--- src/rtl/pipeline_ctrl.sv ---
// ----------------------------------------------------------------------------
// pipeline_ctrl
//   Hazard / stall / flush controller for a 5-stage in-order pipeline.
//   Handles load-use stalls, taken-branch flushes in MEM, and data-memory
//   wait states with a timeout that latches a permanent FAULT until reset.
//
// Parameters
//   TIMEOUT      max wait cycles for dmem_ack before FAULT (1..255)
//
// Ports
//   clk, reset                      clock, synchronous active-low reset
//   id_rs1/id_rs2, id_use_rs1/2     ID-stage source registers and use flags
//   ex_memread, ex_rd               EX-stage load flag and destination
//   mem_br_taken                    branch in MEM resolved taken
//   dmem_req, dmem_ack              data-memory handshake from MEM
//   *_en, *_flush                   PC / pipeline-register load and bubble
//   pc_sel_br                       PC takes the branch target
//   state                           00 RUN, 01 MEM_WAIT, 10 FAULT
//   mem_err                         sticky timeout fault
//   stall_cnt, flush_cnt            saturating event counters
// ----------------------------------------------------------------------------
module pipeline_ctrl #(
    parameter int TIMEOUT = 16
) (
    input  logic        clk,
    input  logic        reset,
    input  logic [4:0]  id_rs1,
    input  logic [4:0]  id_rs2,
    input  logic        id_use_rs1,
    input  logic        id_use_rs2,
    input  logic        ex_memread,
    input  logic [4:0]  ex_rd,
    input  logic        mem_br_taken,
    input  logic        dmem_req,
    input  logic        dmem_ack,
    output logic        pc_en,
    output logic        if_id_en,
    output logic        id_ex_en,
    output logic        ex_mem_en,
    output logic        mem_wb_en,
    output logic        if_id_flush,
    output logic        id_ex_flush,
    output logic        ex_mem_flush,
    output logic        mem_wb_flush,
    output logic        pc_sel_br,
    output logic [1:0]  state,
    output logic        mem_err,
    output logic [15:0] stall_cnt,
    output logic [15:0] flush_cnt
);

    localparam logic [1:0] S_RUN   = 2'b00;
    localparam logic [1:0] S_WAIT  = 2'b01;
    localparam logic [1:0] S_FAULT = 2'b10;

    localparam logic [7:0] TO_LIM = TIMEOUT[7:0];

    logic [7:0] wait_cnt;
    logic       hazard;
    logic       mem_stall;

    // Register 31 is excluded: it never creates a load-use dependency.
    always_comb begin
        hazard = ex_memread && (ex_rd != 5'd31) &&
                 ((id_use_rs1 && (id_rs1 == ex_rd)) ||
                  (id_use_rs2 && (id_rs2 == ex_rd)));
    end

    // Freeze the front of the pipe while memory is outstanding. Once in
    // MEM_WAIT only the ack matters; the cycle that acks runs normally.
    always_comb begin
        mem_stall = ((state == S_RUN)  && dmem_req && !dmem_ack) ||
                    ((state == S_WAIT) && !dmem_ack);
    end

    always_comb begin
        pc_en        = 1'b1;
        if_id_en     = 1'b1;
        id_ex_en     = 1'b1;
        ex_mem_en    = 1'b1;
        mem_wb_en    = 1'b1;
        if_id_flush  = 1'b0;
        id_ex_flush  = 1'b0;
        ex_mem_flush = 1'b0;
        mem_wb_flush = 1'b0;
        pc_sel_br    = 1'b0;
        if (!reset) begin
            pc_en        = 1'b0;
            if_id_en     = 1'b0;
            id_ex_en     = 1'b0;
            ex_mem_en    = 1'b0;
            mem_wb_en    = 1'b0;
            if_id_flush  = 1'b1;
            id_ex_flush  = 1'b1;
            ex_mem_flush = 1'b1;
            mem_wb_flush = 1'b1;
        end else if (state == S_FAULT) begin
            pc_en     = 1'b0;
            if_id_en  = 1'b0;
            id_ex_en  = 1'b0;
            ex_mem_en = 1'b0;
            mem_wb_en = 1'b0;
        end else if (mem_stall) begin
            // MEM_WB keeps clocking, but takes a bubble so WB does not
            // retire the stalled MEM instruction repeatedly.
            pc_en        = 1'b0;
            if_id_en     = 1'b0;
            id_ex_en     = 1'b0;
            ex_mem_en    = 1'b0;
            mem_wb_flush = 1'b1;
        end else if (mem_br_taken) begin
            // Squash the three younger instructions; overrides load-use.
            pc_sel_br    = 1'b1;
            if_id_flush  = 1'b1;
            id_ex_flush  = 1'b1;
            ex_mem_flush = 1'b1;
        end else if (hazard) begin
            pc_en       = 1'b0;
            if_id_en    = 1'b0;
            id_ex_flush = 1'b1;
        end
    end

    always_ff @(posedge clk) begin
        if (!reset) begin
            state     <= S_RUN;
            wait_cnt  <= 8'd0;
            mem_err   <= 1'b0;
            stall_cnt <= 16'd0;
            flush_cnt <= 16'd0;
        end else begin
            case (state)
                S_RUN: begin
                    if (dmem_req && !dmem_ack) begin
                        state    <= S_WAIT;
                        wait_cnt <= 8'd1;
                    end
                end
                S_WAIT: begin
                    if (dmem_ack) begin
                        state    <= S_RUN;
                        wait_cnt <= 8'd0;
                    end else if (wait_cnt == TO_LIM) begin
                        state   <= S_FAULT;
                        mem_err <= 1'b1;
                    end else begin
                        wait_cnt <= wait_cnt + 8'd1;
                    end
                end
                S_FAULT: state <= S_FAULT;
                default: state <= S_RUN;
            endcase
            if ((state != S_FAULT) && !pc_en && (stall_cnt != 16'hFFFF))
                stall_cnt <= stall_cnt + 16'd1;
            if (pc_sel_br && (flush_cnt != 16'hFFFF))
                flush_cnt <= flush_cnt + 16'd1;
        end
    end

endmodule

--- config.mk ---
export PLATFORM = asap7
export DESIGN_NAME = pipeline_ctrl
export DESIGN_NICKNAME = d
export VERILOG_FILES = /design/src/rtl/pipeline_ctrl.sv
export SDC_FILE = /design/constraint.sdc
export NUM_CORES = 1
export LEC_CHECK = 0
export BUFFER_PORTS_ARGS = -buffer_cell BUFx2_ASAP7_75t_R
export CAP_MARGIN = 20
export CORE_MARGIN = 1
export CORE_UTILIZATION = 30
export CORNER = BC
export CTS_BUF_LIST = BUFx4_ASAP7_75t_R
export DETAILED_ROUTE_END_ITERATION = 7
export MAX_ROUTING_LAYER = M5
export REMOVE_ABC_BUFFERS = 1
export SETUP_SLACK_MARGIN = 20.0
export SLEW_MARGIN = 20
export SYNTH_ARGS = -nofsm -noshare
export SYNTH_HDL_FRONTEND = slang
export SYNTH_SLANG_ARGS = --single-unit
--- constraint.sdc ---
# times in ps, capacitances in fF
create_clock -name clk -period 470 [get_ports clk]
set_input_delay 47 -clock clk [delete_from_list [all_inputs] [get_ports clk]]
set_output_delay 47 -clock clk [all_outputs]
set_load 5 [all_outputs]
==> impl_results.md, run 1 <==
- Final GP Congestion: 0.584
- Leakage: 26.4 nW
- 1st-iter DRT viols: approximately 90
- Most common cell after layout, fill and taps aside: BUFx2
- Design Power: approximately 260 uW
- Routed Antenna Nets: 0
- Worst min-delay path class: input port to register
- Run status: finished, final reports clean
- Port buffer count: 67
- Cell Pwr Density: 6220 nW/um^2
- Fmax: ~3400 MHz
- Shortest period the worst path allows: 293 ps
- Skew-Pair Late Insertion Delay: 43 ps
- Hold_ws: 28.6 ps
- Synth area leaders: DFFHQNx1, XNOR2x2, AND3x1
- Worst-Margin Slew: 96.6 ps
- Peak supply drop: around 1.7 mV
- Setup violation total in the final timing report: 0
- # resized after CTS: 0
- Vias in the first global route: 2557
- Yosys cell types: 33
- Worst path bufs/invs: 3
- Worst EP required: 423 ps
- Clock skew: 2.71 ps
- NetSw: 73.2 uW
- Xor/xnor share of the synthesized area: 7.73%
- Filler Cell Count: 585
- Inserted Diodes: 0
- Sink Count: 43
- GRT Resource Usage Total: 6.91%
- Ports: 68
- Family with the most delay on the worst path: buffers and inverters
- Arr. time, crit path: 246 ps
- Placeable Area: between 100 and 150 sq um
- P_int: 190 uW
- Starting Density: 31.0%
- Clock root cell: BUFx4
- Post-Route WL: approximately 700 um
- Kind of critical path: input port to primary output
- Max_cap viols: 0
- Highest-count cells in the layout ignoring fill and taps: BUFx2, INVx1, DFFHQNx1
- Part of the power in the clock network: 30.9%
- Reg clk slew, reported paths: 19 ps
- Die span in x: 12.8 um
- Mapped Cells: approximately 290
- CP max-delay cell: INVx1
- Vias: 2697
- Syn-to-layout area delta: 19.8%
- H-tree Lvls: 2
- Final setup TNS: 0 ps
- Fin crit share: between 60 and 70%
- Largest stage delay, worst path: 61 ps
- Slew headroom: 69.8%
- Top cell type by total area after synthesis: DFFHQNx1
- CTS tree: done
- Dpl hpwl: roughly 550 um
- Pre-CTS WS: 178 ps
- Largest net degree at the start of global routing: 35
- Crit path launch type: input port
- Fin nets: between 300 and 400
- Synth top area share: 35.5%
- Sw frac: 27.8%
- Syn avg cell area: 0.123 sq um
- 1st-pass router iterations: 4
- Cell row count: 39
- Worst setup EP type: primary output
- RSZ-0062 raised after global routing: false
- Hold buffers post-CTS: 0
- Die H: ~13 um
- Synthesis-stage register bit count: 43
- Share of layout cells above drive strength 1: between 30% and 40%
- Max clock buf depth: 2
- CP Max Fanout: 34
- GRT Residual Overflow: 0
- Worst path cell trace: BUFx2 > INVx1 > AO21x1 > NOR2x1 > AO21x1 > BUFx2
- WL/cell: roughly 1.7 um
- Synthesized cell area: 35.3 sq um
- Synth async-reset ratio: 0%
- Post-route DRC: 0
- First-pass GRT wire length: 1170 um
- Die ar.: 165 sq um
- Setup ws final: approximately 180 ps
- Postcts setup bufs: 0
- Warnings, synthesis: 1
- Final Max Tran Viols: 0
- Simple-gate share of the synthesized area: 32.4%
- Vias per cell: 6.30
- Logic pwr share: 15.4%
- Adder-Cell Fraction of Synth Area: 0%
- Final Util: 37.2%
- Post-synthesis sequential area ratio: 35.5%
- Largest family of logic cells by synthesized area: simple AND/OR/NAND/NOR gates
- CTS buffer count: 5
- Final Hold Viols: 0
- Reg power frac: 53.7%
- Top FF cell, synth: DFFHQNx1
- Post-synthesis compound-gate area fraction: 16.0%
per-layer routing:
metal | wire length (um) | share of wire [%] | track usage (%) | vias to the layer above
M7 | 0 | 0 | - | -
M6 | 0 | 0 | - | 0
M5 | 25 | 3.5 | 1.55 | 0
M4 | 60 | 8.4 | 1.93 | 39
M3 | 313 | 44 | 9.55 | 156
M2 | 311 | 44 | 13.0 | 1398
M1 | - | - | - | 1104
stage by stage:
| step | instance area [sq um] | instances |
|---|---|---|
| final | 42.3 | 428 |
| after global routing | 42.3 | 428 |
| after CTS | 42.3 | 428 |
| after detailed placement | 41.5 | 420 |
| after global placement | 41.5 | 420 |
| after floorplan | 34.4 | 275 |
state kept, by name (all words and copies together) (netlist names):
signal	flops
flush_cnt	16
stall_cnt	16
state	2
mem_err	1
wait_cnt	8
Yosys cell counts, types with 3 or more instances:
cell      instances
AO21x1           17
OR3x1            12
AOI21x1           5
OR4x2             5
AND5x1            4
OR2x2             4
AND3x1           23
OAI21x1           8
AND4x1            5
NAND2x1          16
OA211x2           6
AOI211x1          4
OR4x1            10
BUFx3             3
OR5x1             6
XNOR2x2          15
NOR2x1           14
BUFx2             9
AND2x2           15
OA21x2            6
INVx1            43
DFFHQNx1         43
cells by family (layout without fill, tap and decap cells):
logic type | after synthesis | in the layout
AO/OA/AOI/OAI | 50 | 50
flip-flops | 43 | 43
buffers and inverters | 57 | 120
AND/OR/NAND/NOR | 120 | 120
XOR/XNOR | 17 | 17
worst register-to-register path, stage delays in order (launching register included):
cell      delay (ps)
DFFHQNx1          48
OR4x2             43
OR3x1             24
OR3x1             37
OR5x1             41
XNOR2x2           23
AND2x2            14
final cells by class:
cell class | count | area (sq um) | share of cell area, %
multi-input cells | 187 | 19.8 | 46.9
flip-flops and latches | 43 | 12.5 | 29.7
repair buffers | 67 | 4.88 | 11.6
well taps | 78 | 2.27 | 5.38
inverters | 45 | 2.01 | 4.76
clock buffers | 6 | 0.612 | 1.45
clock inverters | 2 | 0.146 | 0.345
worst paths after layout:
kind                 start       endpoint  slack (ps)  depth (start not counted)
max reg2reg   flush_cnt[1]  flush_cnt[13]         235                          6
min               dmem_ack    wait_cnt[0]          29                          3
max                  reset    id_ex_flush         177                          6
min reg2reg  stall_cnt[15]  stall_cnt[15]          43                          1
power groups by stage:
stage	Combinational (mW)	Clock (mW)	Sequential, mW
after CTS	0.0409	0.0822	0.141
final	0.0406	0.0813	0.141
after global placement	0.0406	0	0.147
after detailed placement	0.0408	0	0.147
after floorplan	0.0277	0	0.146
after global routing	0.0424	0.0853	0.141
Note: power is estimated with default switching activity, not from simulation.
==> inputs of run 2 (changes only) <==
--- a/config.mk
+++ b/config.mk
@@ -5,6 +5,7 @@
 export SDC_FILE = /design/constraint.sdc
 export NUM_CORES = 1
 export LEC_CHECK = 0
+export ABC_AREA = 1
 export BUFFER_PORTS_ARGS = -buffer_cell BUFx2_ASAP7_75t_R
 export CAP_MARGIN = 20
 export CORE_MARGIN = 1
==> constraint.sdc (replaced) <==
# times in ps, capacitances in fF
create_clock -name clk -period 290 [get_ports clk]
set_input_delay 29 -clock clk [delete_from_list [all_inputs] [get_ports clk]]
set_output_delay 29 -clock clk [all_outputs]
set_load 5 [all_outputs]
==> run 2 against run 1 <==
  * Synthesized area increased by 23%
  * Clock power is 53% higher
  * Highest routed layer unchanged
  * Register-to-register slack lost 190 ps
  * Global-route usage increased by 0.40 points
  * Critical endpoint unchanged
  * Count of clock-buffer cells in the layout is 1 lower
  * Wire length increased by 21%
  * Non-clock buffer count rose by 14
  * Utilization down 0.68 points
  * Flip-flop and latch count stayed put
  * Critical path depth grew 1
  * Largest cell class unchanged
  * Sequential power is 67% higher
  * Final cell count rose by 22%
==> impl_results.md, run 2 <==
- Grt peak-use layer: M2
- Final instance area: 52.0 sq um (+23%)
- Largest net degree at the start of global routing: 33 (-5.7%)
- Worst Hold Depth: 3 (unchanged)
- Fin crit share: between 80% and 90%
- Cell Pwr Density: 9350 nW/um^2 (+50%)
- FF-to-FF Start: stall_cnt[0]
- Worst-Margin Slew: 103 ps (+6.07 ps)
- First-pass GRT wire length: 1390 um (+19%)
- CP Max Fanout: 6 (-82%)
- Post-synthesis sequential area ratio: 28.8% (-6.7 points)
- Die H: 14.0 um (+9.3%)
- Ports: 68 (unchanged)
- Synth top area share: 28.8% (-6.7 points)
- Highest-count cells in the layout ignoring fill and taps: BUFx2, INVx1, NOR2x1
- Synthesized cell area: 43.5 sq um (+23%)
- Largest family of logic cells by synthesized area: simple AND/OR/NAND/NOR gates
- Hold buffers post-CTS: 0 (unchanged)
- Vias per cell: 5.82 (-7.6%)
- Die ar.: 197 sq um (+19%)
- Max_cap viols: 0 (unchanged)
- 1st-pass router iterations: 2 (-2)
- Shortest period the worst path allows: 258 ps
- Setup crit start: state[1]
- Kind of critical path: register to primary output
- RSZ-0062 raised after global routing: false
- Worst setup EP type: primary output
- H-tree Lvls: 2 (unchanged)
- Inserted Diodes: 0 (unchanged)
- Post-Route WL: 862 um (+21%)
- Vias in the first global route: 3055 (+19%)
- Clock root cell: BUFx4
- Fin nets: 456 (+23%)
- Yosys cell types: 29 (-12%)
- Vias: 3038 (+13%)
- Min-Delay Startpoint: dmem_ack
- 1st-iter DRT viols: 76 (-14%)
- Adder-Cell Fraction of Synth Area: 0% (unchanged)
- Top FF cell, synth: DFFHQNx1
- Most common cell after layout, fill and taps aside: BUFx2
- Area after DPL: 50.3 sq um (+21%)
- Syn avg cell area: 0.122 sq um (-0.38%)
- CTS buffer count: 5 (unchanged)
- Crit path launch type: register
- Synth area leaders: DFFHQNx1, AOI21x1, NOR2x1
- Clock skew: 3.63 ps (+0.923 ps)
- Top cells by count, synth: INVx1, NOR2x1, DFFHQNx1
- GRT Resource Usage Total: 7.31% (+0.40 points)
- Warnings, synthesis: 1 (unchanged)
- Synthesis-stage register bit count: 43 (unchanged)
- Placed insts: 504 (+20%)
- Skew-Pair Late Insertion Delay: 45 ps (+2 ps)
- CTS tree: done
- M3 usage: 11.0% (+1.4 points)
- Slew headroom: 67.9% (-1.9 points)
- Post-synthesis compound-gate area fraction: 22.4% (+6.4 points)
- Final Max Tran Viols: 0 (unchanged)
- Post-route DRC: 0 (unchanged)
- Worst min-delay path class: input port to register
- Setup violation total in the final timing report: 0 (unchanged)
- Placeable Area: 142 sq um (+25%)
- Syn-to-layout area delta: 19.5%
- Biggest regs: flush_cnt x16, stall_cnt x16, wait_cnt x8
- Mapped Cells: 355 (+24%)
- Worst EP required: 261 ps (-162 ps)
- Xor/xnor share of the synthesized area: 9.96% (+2.2 points)
- R2R cell count: 8 (+2)
- Dpl hpwl: 678 um (+24%)
- GRT Residual Overflow: 0 (unchanged)
- WL/cell: 1.65 um (-0.59%)
- Share of layout cells above drive strength 1: 38.2% (-0.61 points)
- Final GP Congestion: 0.591 (+1.1%)
- Top cell type by total area after synthesis: DFFHQNx1
- Finished Layout Cells: 522 (+22%)
- Max clock buf depth: 2 (unchanged)
- Grt M2 use: 11.7% (-1.4 points)
- Final Hold Viols: 0 (unchanged)
- Fmax: 3870 MHz
- Peak supply drop: 2.25 mV (+36%)
- Sink Count: 43 (unchanged)
- Routed Antenna Nets: 0 (unchanged)
- Cell row count: 44 (+13%)
- Reg clk slew, reported paths: 21 ps (+2 ps)
- Port buffer count: 67 (unchanged)
- Simple-gate share of the synthesized area: 30.7% (-1.7 points)
- Run status: finished, final reports clean
- Synth async-reset ratio: 0% (unchanged)
- Final Util: 36.5% (-0.68 points)
- M4 Resource Use GR: 3.09% (+1.2 points)
- Leakage: 32.9 nW (+25%)
- Die span in x: 14.0 um (+9.3%)
- Starting Density: 30.5% (-0.50 points)
- Arr. time, crit path: 230 ps (-17 ps)
- Most numerous cell in the Yosys netlist: INVx1
run 2: cell types whose count changed in the layout (fill, tap and decap cells not counted), sizes merged, moves of 5 or more:
cell,previous run,this run
BUF,73,86
OR5,6,1
INV,47,59
OR4,15,2
OAI21,8,21
AOI21,5,36
NAND2,16,34
OR3,15,0
XNOR2,15,4
AND3,23,17
NAND3,0,7
XOR2,2,23
NOR2,14,48
run 2: routing by layer:
metal / wire length, um / share of wire [%] / vias to the layer above
M6: 0 / 0 / 0
M4: 69 / 8.0 / 33
M5: 30 / 3.5 / 0
M2: 350 / 41 / 1600
M1: - / - / 1289
M3: 411 / 48 / 116
M7: 0 / 0 / -
run 2: metrics by stage:
stage | setup TNS, ps | total power, mW | hold WS [ps] | setup WS, ps
finish | 0 | 0.486 | 6.39 | 31.5
CTS | 0 | 0.488 | 4.16 | 24.7
global route | 0 | 0.502 | 4.35 | 20.3
global placement | 0 | 0.364 | 37.1 | 47.4
floorplan | -2619 | 0.336 | 28.1 | -132
detailed placement | 0 | 0.364 | 36.9 | 46.7
run 2: final timing paths:
check,end,slack [ps]
hold reg to reg,mem_err,37
setup / recovery,id_ex_flush,32
setup reg to reg,stall_cnt[0],42
hold / removal,wait_cnt[1],6
run 2: power breakdown:
part	switching, mW	internal (mW)	total [mW]
logic	0.0758	0.0497	0.126
clock network	0.0793	0.0449	0.124
registers	0.00628	0.230	0.236
total	0.161	0.325	0.486
run 2: repair_timing:
item	CTS	global route
setup buffers	3	7
endpoints found under the setup margin	3	3
gates resized for setup	4	0
endpoints found under the hold margin	0	0
pin swaps	1	1
run 2: area by class of cell:
type	instances	area [sq um]
fill	729	90.4
multi-input combinational	246	27.4
sequential	43	12.6
timing repair buffer	81	6.17
inverter	56	2.60
tap	88	2.57
clock buffer	5	0.510
clock inverter	3	0.175
run 2: critical path, stage by stage, from the launching register on:
cell and delay [ps]:
DFFHQNx2 53, OA211x2 39, NOR2x2 16, NAND2x2 12, AND2x2 17, INVx1 11
AO21x1 14, BUFx2 20
run 2: cell families (layout without fill, tap and decap cells):
| kind of cell | Yosys count | after routing |
|---|---|---|
| DFF | 43 | 43 |
| AOI/OAI and AO/OA | 87 | 87 |
| and+or+nand+nor | 132 | 132 |
| xor gates and xnor gates | 27 | 27 |
| buffers and inverters | 66 | 145 |
==> inputs of run 3 (changes only) <==
--- a/config.mk
+++ b/config.mk
@@ -5,7 +5,6 @@
 export SDC_FILE = /design/constraint.sdc
 export NUM_CORES = 1
 export LEC_CHECK = 0
-export ABC_AREA = 1
 export BUFFER_PORTS_ARGS = -buffer_cell BUFx2_ASAP7_75t_R
 export CAP_MARGIN = 20
 export CORE_MARGIN = 1
==> run 3 against run 2 <==
  * Critical path depth is 1 lower
  * Flip-flop and latch count stayed put
  * Sequential share of layout area is 5.3 points higher
  * Clock power is 3% higher
  * Design area is 18% lower
  * Largest power group unchanged
  * Non-clock buffer count is 11 lower
  * Largest cell class unchanged
  * Highest routed layer unchanged
  * Fmax is 6.6% higher
==> impl_results.md, run 3 (synthesis gave the netlist of run 1 again) <==
- Port buffer count: 67 (unchanged)
- NetSw: 120 uW (-25%)
- GRT Residual Overflow: 0 (unchanged)
- Largest stage delay, worst path: 51 ps (-2 ps)
- Worst-Margin Slew: 66.5 ps (-36.1 ps)
- Arr. time, crit path: 214 ps (-16 ps)
- CP max-delay cell: DFFHQNx1
- Reg power frac: 54.0% (+5.4 points)
- Final GP Congestion: 0.579 (-1.9%)
- Max_cap viols: 0 (unchanged)
- Fin crit share: 83.6% (-5.5 points)
- Vias in the first global route: 2696 (-12%)
- Worst path bufs/invs: 2 (unchanged)
- CTS buffer count: 5 (unchanged)
- Pre-CTS WS: 53.5 ps (+6.84 ps)
- Finished Layout Cells: 431 (-17%)
- Reg clk slew, reported paths: 21 ps (about the same)
- Die ar.: 165 sq um (-16%)
- Part of the power in the clock network: 30.1% (+4.5 points)
- Biggest regs: flush_cnt x16, stall_cnt x16, wait_cnt x8
- Final Util: 37.4% (+0.89 points)
- Vias: 2690 (-11%)
- Clock skew: 3.05 ps (-0.580 ps)
- Postcts setup bufs: 0 (-3)
- Leakage: 26.5 nW (-19%)
- Fmax: 4120 MHz (+6.6%)
- CP Max Fanout: 7 (+1)
- Post-route DRC: 0 (unchanged)
- Post-Route WL: 721 um (-16%)
- Family with the most delay on the worst path: flip-flops
- # resized after CTS: 0 (-4)
- CTS tree: done
- Setup ws final: 47.5 ps (+16.0 ps)
- Setup crit start: state[0]
- Inserted Diodes: 0 (unchanged)
- Skew-Pair Late Insertion Delay: 44 ps (-2 ps)
- Routed Antenna Nets: 0 (unchanged)
- Shortest period the worst path allows: 243 ps (-16.0 ps)
- Hold buffers post-CTS: 1 (+1)
- Share of layout cells above drive strength 1: 39.4% (+1.1 points)
- Kind of critical path: register to primary output
- Reg-to-reg slack, setup: 57 ps (+15 ps)
- Syn-to-layout area delta: 20.5%
- RSZ-0062 raised after global routing: false
- Worst min-delay path class: input port to register
- Worst EP required: 261 ps (about the same)
- Die span in x: 12.8 um (-8.5%)
- Logic pwr share: 15.8% (-10 points)
- Cell row count: 39 (-11%)
- Placed insts: 422 (-16%)
- Most common cell after layout, fill and taps aside: BUFx2
- Final setup TNS: 0 ps (unchanged)
- Vias per cell: 6.24 (+7.2%)
- 1st-pass router iterations: 3 (+1)
- Worst path cell trace: INVx3 > OA211x2 > NOR2x1 > OR2x2 > AO21x1 > BUFx2
- H-tree Lvls: 2 (unchanged)
- Placeable Area: 114 sq um (-20%)
- Sw frac: 28.4% (-4.8 points)
- Run status: finished, final reports clean
- Setup violation total in the final timing report: 0 (unchanged)
- Crit path launch type: register
- Filler Cell Count: 597 (-18%)
- Worst setup EP type: primary output
- Sink Count: 43 (unchanged)
- Multi-input logic area: 19.8 sq um (-28%)
- Final Max Tran Viols: 0 (unchanged)
- Clock root cell: BUFx4
- P_int: 303 uW (-6.7%)
- Peak supply drop: 3.12 mV (+39%)
- Design Power: 423 uW (-13%)
- Cell Pwr Density: 9960 nW/um^2 (+6.5%)
- 1st-iter DRT viols: 73 (-3.9%)
- First-pass GRT wire length: 1220 um (-12%)
- Ports: 68 (unchanged)
- Highest-count cells in the layout ignoring fill and taps: BUFx2, INVx1, DFFHQNx1
- Slew headroom: 79.2% (+11 points)
- Starting Density: 31.0% (+0.50 points)
- Max clock buf depth: 2 (unchanged)
- Fin nets: 375 (-18%)
- Dpl hpwl: 562 um (-17%)
- Min-Delay Startpoint: dmem_ack
- GRT Resource Usage Total: 7.17% (-0.14 points)
- Largest net degree at the start of global routing: 32 (-3.0%)
- FF-to-FF Start: stall_cnt[2]
- WL/cell: 1.67 um (+1.3%)
- Die H: 12.8 um (-8.5%)
- Register area: 12.5 sq um (-0.12%)
- Final Hold Viols: 0 (unchanged)
run 3: changes by cell type in the layout (fill, tap and decap cells not counted), sizes merged, moves of 13 or more:
cell / before / now
OR4: 2 / 15
OR3: 0 / 15
NOR2: 48 / 14
NAND2: 34 / 16
AOI21: 36 / 5
OAI21: 21 / 8
XOR2: 23 / 2
run 3: final timing paths:
path	to	cells after the start
setup / recovery	id_ex_flush	6
hold / removal	wait_cnt[0]	3
setup reg to reg	stall_cnt[3]	6
hold reg to reg	stall_cnt[15]	1
run 3: power groups by stage:
stage / clock [mW] / combinational, mW / sequential (mW)
2_1_floorplan: 0 / 0.0449 / 0.237
3_3_place_gp: 0 / 0.0671 / 0.238
3_5_place_dp: 0 / 0.0672 / 0.238
4_1_cts: 0.130 / 0.0677 / 0.229
5_1_grt: 0.137 / 0.0702 / 0.229
6_report: 0.128 / 0.0671 / 0.229
run 3: worst register-to-register path: stages, from the launching register on:
cell and delay, ps:
DFFHQNx1 43, OR5x1 43, OR3x2 37, OR5x1 48
AND5x1 29, NAND2x1 8, AND3x1 19
run 3: per-layer routing:
layer  global-route usage (%)  routed length (um)  up-vias
M4                       1.86                  52       39
M5                       1.35                  23        0
M6                          -                   0        0
M2                       13.1                 319     1396
M7                          -                   0        -
M3                       10.5                 325      145
M1                          -                   -     1110
run 3: final cells by class:
cell class	instances	share of cell area, %
multi-input combinational	187	46.6
sequential	43	29.5
timing repair buffer	70	12.1
tap	78	5.35
inverter	45	4.73
clock buffer	5	1.20
clock inverter	3	0.549
run 3: per-stage QoR:
| step | hold slack (ps) | instance area [sq um] |
|---|---|---|
| after floorplan | 28.5 | 34.4 |
| after global placement | 42.1 | 41.7 |
| after detailed placement | 42.8 | 41.7 |
| after CTS | 8.50 | 42.5 |
| after global routing | 7.71 | 42.5 |
| final | 8.19 | 42.5 |
